===== src/rtl/vco_dac_spi_tx.sv =====
// vco_dac_spi_tx -- SPI write serializer for the VCO tuning DAC.
//
// Takes 13-bit control-voltage words from the ramp controller, prefixes a
// 3-bit DAC command and shifts the frame out MSB first in SPI mode 0.
// Words that arrive while a frame is on the wire are coalesced into a
// single pending slot (newest wins), so the upstream side never stalls.
//
// Build option: define VCO_DAC_LDAC_EN to add the ldacn latch strobe
// (2-cycle low pulse after csn rises, inter-frame gap stretched to >= 3).
//
// Ports:
//   clk    in   system clock
//   arstn  in   asynchronous active-low reset
//   wdat   in   [DATA_W] voltage word, sampled when load=1
//   load   in   single-cycle write request
//   busy   out  frame active or a word pending
//   done   out  one-cycle pulse when a frame completes (csn rise)
//   sck    out  SPI clock, idles low
//   mosi   out  SPI data
//   csn    out  SPI chip select, active low
//   ldacn  out  DAC latch strobe, active low (VCO_DAC_LDAC_EN only)
module vco_dac_spi_tx #(
  parameter int               DATA_W   = 13,
  parameter int               CMD_W    = 3,
  parameter logic [CMD_W-1:0] CMD      = 3'b011,
  parameter int               CLK_DIV  = 4,
  parameter int               CS_SETUP = 2,
  parameter int               CS_HOLD  = 2,
  parameter int               CS_IDLE  = 2
) (
  input  logic              clk,
  input  logic              arstn,
  input  logic [DATA_W-1:0] wdat,
  input  logic              load,
  output logic              busy,
  output logic              done,
  output logic              sck,
  output logic              mosi,
  output logic              csn
`ifdef VCO_DAC_LDAC_EN
  ,
  output logic              ldacn
`endif
);

  localparam int FRAME_W = CMD_W + DATA_W;
`ifdef VCO_DAC_LDAC_EN
  // Gap must cover the 2-cycle ldacn pulse plus one cycle of it being high.
  localparam int GAP_LEN = (CS_IDLE > 3) ? CS_IDLE : 3;
`else
  localparam int GAP_LEN = CS_IDLE;
`endif
  localparam int MAX_A   = (CLK_DIV > CS_SETUP) ? CLK_DIV : CS_SETUP;
  localparam int MAX_B   = (CS_HOLD > GAP_LEN) ? CS_HOLD : GAP_LEN;
  localparam int CNT_MAX = (MAX_A > MAX_B) ? MAX_A : MAX_B;
  localparam int CNT_W   = $clog2(CNT_MAX + 1);
  localparam int BIT_W   = (FRAME_W > 1) ? $clog2(FRAME_W) : 1;

  // Counters load "length-1" and count down to zero.
  localparam logic [CNT_W-1:0] DIV_LAST   = CNT_W'(CLK_DIV - 1);
  localparam logic [CNT_W-1:0] SETUP_LAST = CNT_W'(CS_SETUP - 1);
  localparam logic [CNT_W-1:0] HOLD_LAST  = CNT_W'(CS_HOLD - 1);
  localparam logic [CNT_W-1:0] GAP_LAST   = CNT_W'(GAP_LEN - 1);
  localparam logic [CNT_W-1:0] CNT_ZERO   = CNT_W'(0);
  localparam logic [CNT_W-1:0] CNT_ONE    = CNT_W'(1);
  localparam logic [BIT_W-1:0] BIT_TOP    = BIT_W'(FRAME_W - 1);
  localparam logic [BIT_W-1:0] BIT_ZERO   = BIT_W'(0);
  localparam logic [BIT_W-1:0] BIT_ONE    = BIT_W'(1);

  typedef enum logic [2:0] {
    S_IDLE  = 3'd0,
    S_SETUP = 3'd1,
    S_SHIFT = 3'd2,
    S_HOLD  = 3'd3,
    S_GAP   = 3'd4
  } state_t;

  state_t               r_state, w_state_nxt;
  logic [CNT_W-1:0]     r_cnt, w_cnt_nxt;
  logic [BIT_W-1:0]     r_bit, w_bit_nxt;
  // Bits still to be sent after the one currently on mosi.
  logic [FRAME_W-2:0]   r_rest, w_rest_nxt;
  logic                 r_pend, w_pend_nxt;
  logic [DATA_W-1:0]    r_pdat, w_pdat_nxt;
  logic                 r_csn, w_csn_nxt;
  logic                 r_sck, w_sck_nxt;
  logic                 r_mosi, w_mosi_nxt;
  logic                 r_done, w_done_nxt;
  logic [DATA_W-1:0]    w_word;
  logic [FRAME_W-1:0]   w_frame;

  // A fresh load always beats an older pending word.
  assign w_word  = load ? wdat : r_pdat;
  assign w_frame = {CMD, w_word};

  // Next-state, datapath and output decode.
  always_comb begin
    w_state_nxt = r_state;
    w_cnt_nxt   = r_cnt;
    w_bit_nxt   = r_bit;
    w_rest_nxt  = r_rest;
    w_pend_nxt  = r_pend;
    w_pdat_nxt  = r_pdat;
    w_csn_nxt   = r_csn;
    w_sck_nxt   = r_sck;
    w_mosi_nxt  = r_mosi;
    w_done_nxt  = 1'b0;

    // Any load outside IDLE (including the done cycle) lands in the pending slot.
    if (load && (r_state != S_IDLE)) begin
      w_pend_nxt = 1'b1;
      w_pdat_nxt = wdat;
    end else begin
      w_pend_nxt = r_pend;
      w_pdat_nxt = r_pdat;
    end

    case (r_state)
      S_IDLE: begin
        if (load || r_pend) begin
          w_rest_nxt  = w_frame[FRAME_W-2:0];
          w_mosi_nxt  = w_frame[FRAME_W-1];
          w_pend_nxt  = 1'b0;
          w_csn_nxt   = 1'b0;
          w_cnt_nxt   = SETUP_LAST;
          w_state_nxt = S_SETUP;
        end else begin
          w_state_nxt = S_IDLE;
        end
      end
      S_SETUP: begin
        if (r_cnt == CNT_ZERO) begin
          w_cnt_nxt   = DIV_LAST;
          w_bit_nxt   = BIT_TOP;
          w_state_nxt = S_SHIFT;
        end else begin
          w_cnt_nxt = r_cnt - CNT_ONE;
        end
      end
      S_SHIFT: begin
        if (r_cnt != CNT_ZERO) begin
          w_cnt_nxt = r_cnt - CNT_ONE;
        end else if (!r_sck) begin
          w_sck_nxt = 1'b1;
          w_cnt_nxt = DIV_LAST;
        end else if (r_bit == BIT_ZERO) begin
          w_sck_nxt   = 1'b0;
          w_cnt_nxt   = HOLD_LAST;
          w_state_nxt = S_HOLD;
        end else begin
          // Falling sck: present the next bit for the following rising edge.
          w_sck_nxt  = 1'b0;
          w_cnt_nxt  = DIV_LAST;
          w_bit_nxt  = r_bit - BIT_ONE;
          w_mosi_nxt = r_rest[FRAME_W-2];
          w_rest_nxt = {r_rest[FRAME_W-3:0], 1'b0};
        end
      end
      S_HOLD: begin
        if (r_cnt == CNT_ZERO) begin
          w_csn_nxt   = 1'b1;
          w_mosi_nxt  = 1'b0;
          w_done_nxt  = 1'b1;
          w_cnt_nxt   = GAP_LAST;
          w_state_nxt = S_GAP;
        end else begin
          w_cnt_nxt = r_cnt - CNT_ONE;
        end
      end
      S_GAP: begin
        if (r_cnt == CNT_ZERO) begin
          w_state_nxt = S_IDLE;
        end else begin
          w_cnt_nxt = r_cnt - CNT_ONE;
        end
      end
      default: begin
        w_csn_nxt   = 1'b1;
        w_sck_nxt   = 1'b0;
        w_mosi_nxt  = 1'b0;
        w_state_nxt = S_IDLE;
      end
    endcase
  end

  // State register.
  always_ff @(posedge clk or negedge arstn) begin
    if (!arstn) begin
      r_state <= S_IDLE;
    end else begin
      r_state <= w_state_nxt;
    end
  end

  // Datapath and registered SPI outputs.
  always_ff @(posedge clk or negedge arstn) begin
    if (!arstn) begin
      r_cnt  <= CNT_ZERO;
      r_bit  <= BIT_ZERO;
      r_rest <= '0;
      r_pend <= 1'b0;
      r_pdat <= '0;
      r_csn  <= 1'b1;
      r_sck  <= 1'b0;
      r_mosi <= 1'b0;
      r_done <= 1'b0;
    end else begin
      r_cnt  <= w_cnt_nxt;
      r_bit  <= w_bit_nxt;
      r_rest <= w_rest_nxt;
      r_pend <= w_pend_nxt;
      r_pdat <= w_pdat_nxt;
      r_csn  <= w_csn_nxt;
      r_sck  <= w_sck_nxt;
      r_mosi <= w_mosi_nxt;
      r_done <= w_done_nxt;
    end
  end

`ifdef VCO_DAC_LDAC_EN
  logic r_ldacn;
  logic w_ldacn_nxt;
  // Low during the first two GAP counter values, i.e. csn_rise+1 and +2.
  localparam logic [CNT_W-1:0] LDAC_LO = CNT_W'(GAP_LEN - 2);

  assign w_ldacn_nxt = !((r_state == S_GAP) && (r_cnt >= LDAC_LO));

  // DAC latch strobe register.
  always_ff @(posedge clk or negedge arstn) begin
    if (!arstn) begin
      r_ldacn <= 1'b1;
    end else begin
      r_ldacn <= w_ldacn_nxt;
    end
  end

  assign ldacn = r_ldacn;
`endif

  // Derived only from registers, so load cannot glitch it.
  assign busy = (r_state != S_IDLE) || r_pend;
  assign done = r_done;
  assign sck  = r_sck;
  assign mosi = r_mosi;
  assign csn  = r_csn;

endmodule


===== config.mk =====
export PLATFORM = asap7
export DESIGN_NAME = vco_dac_spi_tx
export DESIGN_NICKNAME = d
export VERILOG_FILES = /design/src/rtl/vco_dac_spi_tx.sv
export SDC_FILE = /design/constraint.sdc
export NUM_CORES = 1
export LEC_CHECK = 0
export BUFFER_PORTS_ARGS = -buffer_cell BUFx2_ASAP7_75t_R
export CAP_MARGIN = 15
export CORE_MARGIN = 2.5
export CORE_UTILIZATION = 55
export CORNER = BC
export CTS_CLUSTER_SIZE = 24
export DETAILED_ROUTE_END_ITERATION = 8
export PLACE_DENSITY = 0.74
export SLEW_MARGIN = 20
export SYNTH_ARGS = -nofsm -noshare
export SYNTH_HDL_FRONTEND = slang
export SYNTH_SLANG_ARGS = --single-unit

===== constraint.sdc =====
# times in ps, capacitances in fF
create_clock -name clk -period 330 [get_ports clk]
set_input_delay 66 -clock clk [delete_from_list [all_inputs] [get_ports clk]]
set_output_delay 66 -clock clk [all_outputs]
set_load 0.5 [all_outputs]

**Word-level counts from Yosys, hierarchy flattened**

Index checks and enable logic that the tools add are counted.

- Input port bits: 16
- Register bits: 43
- Output and inout port bits: 5

- Bitwise logic cells: 3
- Eq/ne operators: 13
- Reductions and logical operators: 21
- Mux-type cells: 43
- $add $sub $neg: 2

Operators by type and width:

| cell | count |
|---|---|
| 15-bit 2-to-1 mux | 4 |
| 3-bit 2-to-1 mux | 11 |
| 15-bit one-hot mux with 2 select lines | 1 |
| 3-bit one-hot mux with 5 select lines | 2 |
| 2-bit inequality test (second input constant) | 9 |
| 4-bit 2-to-1 mux | 4 |
| 1-bit 2-to-1 mux | 14 |
| 13-bit 2-to-1 mux | 1 |
| 6-bit AND reduction | 2 |
| 5-bit AND reduction | 2 |
| 4-bit one-hot mux with 2 select lines | 1 |
| 3-bit by 2-bit == test with 1-bit output (second input constant) | 2 |
| 3-bit zero test | 2 |
| 3-bit AND reduction | 2 |
| 3-bit nonzero test | 2 |
| 5-bit nonzero test | 1 |
| 4-bit zero test | 1 |
| 2-bit 2-to-1 mux | 2 |
| 1-bit one-hot mux with 4 select lines | 1 |
| 2-bit nonzero test | 2 |
| 4-bit OR reduction | 1 |
| 4-bit by 1-bit subtractor with 4-bit output (second input constant) | 1 |
| 3-bit by 1-bit == test with 1-bit output (second input constant) | 1 |
| 3-bit == test (second input constant) | 1 |
| 9 further kinds | 12 |

**Depth between registers and ports, before layout**

Gate-level depths: netlist of run 1.

- Depth in word-level cells: 5
- Depth in mapped cells: 7
- Gate-level depth less buffers: 5

**Least setup slack after synthesis of run 1**

OpenSTA, ideal clock, no wires.

- Path type: input to register
- Start: input port load
- End: register r_rest[14]
- Cell stages on the path: 7
- Data required time: 315.4 ps
- Slack: 135.4 ps
- Setup time: 14.6 ps
- Arrival: 179.9 ps
- Cell sequence: BUFx3 -> INVx2 -> AO21x1 -> AO21x2 -> BUFx3 -> NAND2x1 -> OA21x2

- Cells in the longest elaborated chain, start to end: 3

Ends and longest elaborated chain:

| element | line | text |
|---|---|---|
| start: declaration | 34 | `input logic load,` |
| 1-bit logical OR | 120 | `if (load \|\| r_pend) begin` |
| 2-bit inequality test (no line) | -- |  |
| 5-bit AND reduction (no line) | -- |  |
| end signal: assignment | 210 | `r_rest <= w_rest_nxt;` |
| end: declaration | 82 | `logic [FRAME_W-2:0] r_rest, w_rest_nxt;` |

Every way passes these cells.
A chain may end at the register's enable or synchronous reset.

**Worst setup path in the final report of run 1**

- Start: register r_state[2]
- End: output port busy

- Cells in the longest elaborated chain, start to end: 2

Ends and longest elaborated chain:

| element | line | text |
|---|---|---|
| start: declaration | 78 | `state_t r_state, w_state_nxt;` |
| start signal: assignment | 191 | `r_state <= w_state_nxt;` |
| 3-bit nonzero test | 241 | `assign busy = (r_state != S_IDLE) \|\| r_pend;` |
| 1-bit logical OR | 241 |  |
| end: declaration | 35 | `output logic busy,` |

Every way passes these cells.

==> reports/metrics.yaml, run 1 <==
global_routing:
  first_global_vias: 2016
  track_usage: 0.04442
  grt_max_degree: 31
  gr-total-overflow: 0
  grt_pass1_wl_um: 990
cts:
  cts_tree: "done"
  htreeDepth: 2
  cts_hold_buffers: 0
  worstSkewPairLatency_ps: 39
  cts-buffers-inserted: 5
  post_cts_resize_count: 0
  clk_pin_slew_ps: 26
  cts_setup_buffers: 0
  clock_path_buffers: 2
  cts_sinks: 43
  root_buffer: "BUFx2"
timing:
  min_period_over_period: 0.7547
  hold_violations: 0
  finalClockSkew_ps: 3.758
  maxSlewHeadroom: 0.6932
  post-route-min-period_ps: 249.0
  slew_viol_final: 0
  tightest_slew_ps: 98.19
  setup_tns_ps: 0
  max_freq_mhz: 4015
  setup_viol: 0
  rsz0062_at_grt: "false"
place:
  place_hpwl_um: 434
  port_buffers: 20
  gp_congestion: 0.5368
logic_synthesis:
  synth_top_area_frac: 0.4672
  avgSynthCellArea_um2: 0.1466
  ys_ff_latch: 43
  synth_top_cell_by_area: "DFFASRHQNx1"
  synth_most_common_cell: "DFFASRHQNx1"
  synth.yosys.seq_area_share: 0.4672
  synth_common_cells: "DFFASRHQNx1, AO21x1, INVx1"
  synthesis.area_um2: 34.89
  synth-main-ff-cell: "DFFASRHQNx1"
  synth_cells: 238
  yosysWarnings: 1
  synthArstFlopShare: 1.000
  synth_cell_type_count: 34
  synthTopCellsByArea: "DFFASRHQNx1, AO21x1, AOI211x1"
run:
  maxCapViolCount: 0
setup_path:
  reg2reg_slack_ps: 106
  cp_top_family: "flip-flops"
  cp_cell_sequence: "AND3x1 -> NAND2x1 -> BUFx2"
  critPathCaptureType: "primary output"
  crit_arrival_ps: 183
  crit_path_max_incr_delay_ps: 79
  critPathSlowestCell: "DFFASRHQNx1"
  path_max_fanout: 15
  cp.required_ps: 264
  path_class: "reg -> out"
  critPathLaunchType: "flop"
  crit_buf_inv: 1
floorplan:
  die_h_um: 12.96
  fp.dieArea_um2: 168.1
  rows: 28
  core_um2: 59.60
  pin_count: 21
  die_w_um: 12.96
  start_util: 0.5854
final_layout:
  area_growth_pct: 12.29
  antenna_cells: 0
  fillCellCount: 326
  drive_above_1_share: 0.2399
  final_nets: 313
power:
  ir_drop_uv: 1762
  power_density_mw_per_mm2: 7112
  total_power_w: 0.0002786
  p_leak_nw: 18.72
drt:
  drt_iter0_drc: 83
  drt_wl_total_um: 604
  drt-wirelength-per-cell_um: 1.716
  via_per_inst: 6.457
  postRouteAntennaNets: 0
  drc_errors: 0
  first_pass_iters: 3
  vias: 2273
outcome:
  status: "finished clean"
min_path:
  worstHoldPathType: "in -> async"
==> worst register-to-register path, stage by stage, from the launching register on <==
cell,delay (ps)
DFFASRHQNx1,79
NAND2x1,33
NOR2x1,37
BUFx3,35
AOI211x1,13
AO21x2,16
==> final cells by class <==
class,count,area (um2),area share
Inverter,26,1.181,0.03015
Clock buffer,6,0.4374,0.01116
Sequential cell,43,16.30,0.4161
Multi-Input combinational cell,155,16.02,0.4090
Tap cell,56,1.633,0.04168
Tie cell,43,1.881,0.04801
Timing Repair Buffer,23,1.720,0.04392
==> power breakdown <==
group	switching, W	leakage, nW	internal [W]
clock network	0.0000576	0.261	0.0000245
logic	0.0000222	13.6	0.0000149
registers	0.00000713	4.90	0.000152
==> layout by cell type, fill, tap and decap left out, types with 2 or more instances in the layout <==
master and instances:
DFFASRHQNx1 43, AO21x2 3, INVx1 24, OAI21x1 3, OR3x1 5, AOI211x1 12, NAND2x1 22, OA211x2 14
AO21x1 34, TIEHIx1 43, OR4x1 3, AND3x1 7, BUFx2 26, AO32x1 2, OA21x2 7, AOI21x1 7
AND2x2 6, NOR2x1 16, OR2x2 4, BUFx3 3
==> layer usage <==
layer / global-route usage / routed length (um) / vias to the layer above
M7: 0 / 0 / -
M6: 0 / 0 / 0
M5: 0.01335 / 25 / 0
M4: 0.01597 / 51 / 22
M3: 0.08143 / 279 / 98
M2: 0.1066 / 247 / 1264
M1: - / - / 889
==> metrics by stage <==
| stage | setup slack [ps] | util | hold slack (ps) | instances | area (um2) |
|---|---|---|---|---|---|
| after floorplan | 135.4 | - | 36.87 | 280 | 36.73 |
| after global placement | 114.3 | 0.6500 | 38.23 | 346 | 38.74 |
| after detailed placement | 111.0 | 0.6500 | 39.10 | 346 | 38.74 |
| after CTS | 80.94 | 0.6573 | 31.60 | 352 | 39.18 |
| after global routing | 76.29 | 0.6573 | 29.63 | 352 | 39.18 |
| final | 80.96 | 0.6573 | 30.57 | 352 | 39.18 |
==> state kept, by name (all words and copies together), names as in the netlist <==
name	flops
r_pend	1
r_cnt	3
mosi	1
r_bit	4
sck	1
r_state	3
done	1
r_pdat	13
csn	1
r_rest	15
==> final timing paths <==
check,from,to,depth (start not counted)
worst max register to register,r_state[2],r_rest[3],5
worst max-delay path,r_state[2],busy,3
worst min register to register,mosi,mosi,1
min in group clk,wdat[0],r_pdat[0],2
worst min-delay path,arstn,r_rest[10],1
max in group asynchronous,arstn,r_cnt[1],2
==> cell families after synthesis <==
group | after synthesis | share of synthesized area
buffers and inverters | 39 | 0.07229
flip-flops | 43 | 0.4672
other | 1 | 0.001254
AND/OR/NAND/NOR | 70 | 0.1847
AO/OA/AOI/OAI | 84 | 0.2700
XOR/XNOR | 1 | 0.004597
(Power assumes the default switching activity.)
==> run 2: changes to the inputs <==
==> constraint.sdc (replaced) <==
# times in ps, capacitances in fF
create_clock -name clk -period 260 [get_ports clk]
set_input_delay 52 -clock clk [delete_from_list [all_inputs] [get_ports clk]]
set_output_delay 52 -clock clk [all_outputs]
set_load 0.5 [all_outputs]
==> reports/metrics.yaml, run 2 (synthesized netlist as in run 1, its figures left out) <==
global_routing:
  grt_pass1_wl_um: 998
  track_usage: 0.04480
  first_global_vias: 2069
  grt_max_degree: 31
  gr-total-overflow: 0
drt:
  drc_errors: 0
  wl_m2_um: 241
  first_pass_iters: 3
  postRouteAntennaNets: 0
  wl_m4_um: 55
  drt-wirelength-per-cell_um: 1.707
  drt_wl_total_um: 606
  wl_m3_um: 289
  drt_iter0_drc: 48
  vias: 2322
  via_per_inst: 6.541
final_layout:
  final_cell_count_no_fill: 355
  regArea_um2: 16.30
  top_regs: "r_rest: 15 flops, r_pdat: 13 flops, r_bit: 4 flops"
  area_growth_pct: 13.41
  antenna_cells: 0
  final_util: 0.6639
  final_nets: 314
  largest_reg_flops: 15
  multi_input_area_um2: 16.02
  final_cell_mix: "DFFASRHQNx1, TIEHIx1, AO21x1"
  fillCellCount: 335
  drive_above_1_share: 0.2475
  regMostFlops: "r_rest"
cts:
  cts-buffers-inserted: 5
  clk_pin_slew_ps: 27
  post_cts_resize_count: 0
  cts_setup_buffers: 0
  cts_sinks: 43
  cts_tree: "done"
  root_buffer: "BUFx2"
  worstSkewPairLatency_ps: 40
  htreeDepth: 2
  clock_path_buffers: 2
  cts_hold_buffers: 0
timing:
  post-route-min-period_ps: 227.8
  hold_violations: 0
  setup_viol: 0
  slew_viol_final: 0
  setup_ws_ps: 32.20
  max_freq_mhz: 4390
  rsz0062_at_grt: "false"
  maxSlewHeadroom: 0.7083
  min_period_over_period: 0.8761
  tightest_slew_ps: 93.34
  setup_tns_ps: 0
  finalClockSkew_ps: 4.475
setup_path:
  crit_arrival_ps: 176
  path_max_fanout: 14
  path_class: "reg -> out"
  reg2reg_slack_ps: 38
  cp.required_ps: 208
  critPathCaptureType: "primary output"
  critPathLaunchType: "flop"
floorplan:
  die_w_um: 12.96
  pin_count: 21
  rows: 28
  fp.dieArea_um2: 168.1
  die_h_um: 12.96
  start_util: 0.5854
  core_um2: 59.60
power:
  pwr-share-clk: 0.360
  switching_share: 0.2978
  sequentialPowerShare: 0.519
  intPower_w: 0.0002741
  p_sw_w: 0.0001162
  p_leak_nw: 19.15
  p_comb_frac: 0.121
  power_density_mw_per_mm2: 9864
  ir_drop_uv: 2683
place:
  gp_congestion: 0.5251
  dp_cells: 347
  port_buffers: 20
  place_hpwl_um: 444.3
  post-place-ws_ps: 46.56
run:
  maxCapViolCount: 0
outcome:
  status: "finished clean"
min_path:
  worstHoldPathType: "in -> async"
run 2: worst max-delay path, cell delays in order, from the launching register on:
cell and delay, ps:
DFFASRHQNx1 76, AND3x1 33, NAND2x1 12, BUFx2 15
run 2: worst paths after layout:
kind / startpoint / end / cells after the start
setup / recovery: r_state[1] / busy / 3
hold / removal: arstn / r_pdat[8] / 1
setup reg to reg: r_state[1] / r_rest[8] / 5
hold reg to reg: mosi / mosi / 1
max in group asynchronous: arstn / r_rest[6] / 2
min in group clk: wdat[0] / r_pdat[0] / 2
run 2: routing by layer:
layer	global-route usage	vias up	share of wire
M4	0.01573	19	0.091
M3	0.08578	120	0.48
M1	-	893	-
M5	0.01117	0	0.031
M6	0	0	0
M2	0.1056	1290	0.40
M7	0	-	0
run 2: power by group through the flow:
stage          registers [W]  logic (W)  clock network (W)
5_1_grt             0.000204  0.0000501           0.000150
4_1_cts             0.000203  0.0000471           0.000143
2_1_floorplan       0.000207  0.0000333                  0
6_report            0.000203  0.0000471           0.000141
3_3_place_gp        0.000208  0.0000461                  0
3_5_place_dp        0.000208  0.0000469                  0
run 2: area by class of cell:
| type | count | share of cell area |
|---|---|---|
| flip-flops and latches | 43 | 0.4119 |
| multi-input cells | 155 | 0.4049 |
| tie cells | 43 | 0.04753 |
| repair buffers | 24 | 0.04569 |
| well taps | 56 | 0.04127 |
| inverters | 26 | 0.02985 |
| clock buffers | 8 | 0.01879 |
run 2: metrics by stage:
stage | cell area, um2 | hold slack, ps | power, W
3_5_place_dp | 38.83 | 38.50 | 0.0002550
6_report | 39.57 | 21.98 | 0.0003903
3_3_place_gp | 38.83 | 38.71 | 0.0002541
4_1_cts | 39.57 | 21.73 | 0.0003928
5_1_grt | 39.57 | 19.97 | 0.0004037
2_1_floorplan | 36.73 | 26.21 | 0.0002401
==> run 3: changes to the inputs <==
--- a/config.mk
+++ b/config.mk
@@ -8,11 +8,11 @@
 export BUFFER_PORTS_ARGS = -buffer_cell BUFx2_ASAP7_75t_R
 export CAP_MARGIN = 15
 export CORE_MARGIN = 2.5
-export CORE_UTILIZATION = 55
+export CORE_UTILIZATION = 46
 export CORNER = BC
 export CTS_CLUSTER_SIZE = 24
 export DETAILED_ROUTE_END_ITERATION = 8
-export PLACE_DENSITY = 0.74
+export PLACE_DENSITY = 0.64
 export SLEW_MARGIN = 20
 export SYNTH_ARGS = -nofsm -noshare
 export SYNTH_HDL_FRONTEND = slang
==> reports/metrics.yaml, run 3 (synthesized netlist as in run 1, its figures left out) <==
floorplan:
  die_h_um: 13.71
  start_util: 0.4825
  die_w_um: 13.71
  rows: 31
  pin_count: 21
  core_um2: 72.32
  fp.dieArea_um2: 187.9
global_routing:
  first_global_vias: 2092
  track_usage: 0.03996
  grt_pass1_wl_mm: 1.026
  grt_max_degree: 31
  gr-total-overflow: 0
drt:
  vias: 2294
  drc_errors: 0
  via_per_inst: 6.355
  postRouteAntennaNets: 0
  first_pass_iters: 4
  drt_wl_total_um: 620
  drt_iter0_drc: 45
  drt-wirelength-per-cell_um: 1.717
cts:
  cts_sinks: 43
  htreeDepth: 2
  cts_hold_buffers: 0
  clk_pin_slew_ps: 29
  cts-buffers-inserted: 5
  clock_path_buffers: 2
  cts_tree: "done"
  root_buffer: "BUFx2"
  post_cts_resize_count: 0
  cts_setup_buffers: 0
  worstSkewPairLatency_ps: 40
final_layout:
  final_util: 0.5496
  regMostFlops: "r_rest"
  final_cell_mix: "DFFASRHQNx1, TIEHIx1, AO21x1"
  regArea_um2: 16.30
  largest_reg_flops: 15
  area_growth_pct: 13.92
  design_area_um2: 39.75
  top_regs: "r_rest: 15 flops, r_pdat: 13 flops, r_bit: 4 flops"
  antenna_cells: 0
  multi_input_area_um2: 16.02
  final_nets: 314
  fillCellCount: 402
  drive_above_1_share: 0.2475
setup_path:
  r2r_start: "r_state[1]"
  crit_arrival_ps: 175
  path_max_fanout: 14
  critPathCaptureType: "primary output"
  critPathSlowestCell: "DFFASRHQNx1"
  critPathLaunchType: "flop"
  path_depth: 3
  cp_cell_sequence: "AND3x1 -> NAND2x1 -> BUFx2"
  r2r-end: "r_rest[4]"
  cp.required_ps: 208
  cp_top_family: "flip-flops"
  rr_worst_depth: 5
  crit_start: "r_state[1]"
  crit_path_max_incr_delay_ps: 76
  endpoint: "busy"
  path_class: "reg -> out"
  crit_buf_inv: 1
  reg2reg_slack_ps: 35
place:
  place_hpwl_um: 450.8
  dpl_cell_area_um2: 39.00
  gp_congestion: 0.5306
  port_buffers: 20
timing:
  setup_tns_ps: 0
  tightest_slew_ps: 99.46
  post-route-min-period_ps: 227.4
  max_freq_mhz: 4398
  maxSlewHeadroom: 0.6892
  finalClockSkew_ps: 3.988
  slew_viol_final: 0
  min_period_over_period: 0.8746
  hold_violations: 0
  setup_viol: 0
  rsz0062_at_grt: "false"
outcome:
  status: "finished clean"
run:
  maxCapViolCount: 0
power:
  ir_drop_uv: 2679
  power_density_mw_per_mm2: 9872
  p_leak_nw: 19.15
min_path:
  worstHoldPathType: "in -> async"
==> run 3: cell counts in the layout (fill, tap and decap cells not counted) <==
No cell type changed its count.
==> run 3: cell type report <==
cell class | count | share of cell area
well taps | 62 | 0.04549
clock buffers | 8 | 0.01871
tie cells | 43 | 0.04732
repair buffers | 24 | 0.04549
multi-input cells | 155 | 0.4032
inverters | 26 | 0.02971
flip-flops and latches | 43 | 0.4101
==> run 3: worst min path at each step <==
stage	to	startpoint	slack, ps
final	r_rest[9]	arstn	19
after global routing	r_pdat[0]	wdat[0]	20
after CTS	r_pdat[0]	wdat[0]	22
after detailed placement	mosi	mosi	38
after global placement	mosi	mosi	38
after floorplan	csn	arstn	26
==> run 3: where the power goes <==
group          switching [W]  internal [W]
combinational      0.0000281     0.0000188
sequential        0.00000908      0.000193
clock              0.0000810     0.0000619
==> run 3: per-layer routing <==
metal / global-route usage / wire length [um] / vias to the layer above
M1: - / - / 894
M2: 0.09405 / 262 / 1296
M3: 0.07304 / 290 / 82
M7: 0 / 0 / -
M4: 0.01464 / 46 / 22
M6: 0 / 0 / 0
M5: 0.01323 / 20 / 0
==> run 3: metrics by stage <==
stage / hold slack, ps / worst slack [ps] / instances / total power, W
2_1_floorplan: 26.21 / 79.42 / 280 / 0.0002401
3_3_place_gp: 38.27 / 48.65 / 353 / 0.0002543
3_5_place_dp: 38.15 / 44.86 / 353 / 0.0002549
4_1_cts: 21.91 / 31.48 / 361 / 0.0003933
5_1_grt: 19.68 / 24.55 / 361 / 0.0004055
6_report: 18.54 / 32.60 / 361 / 0.0003924
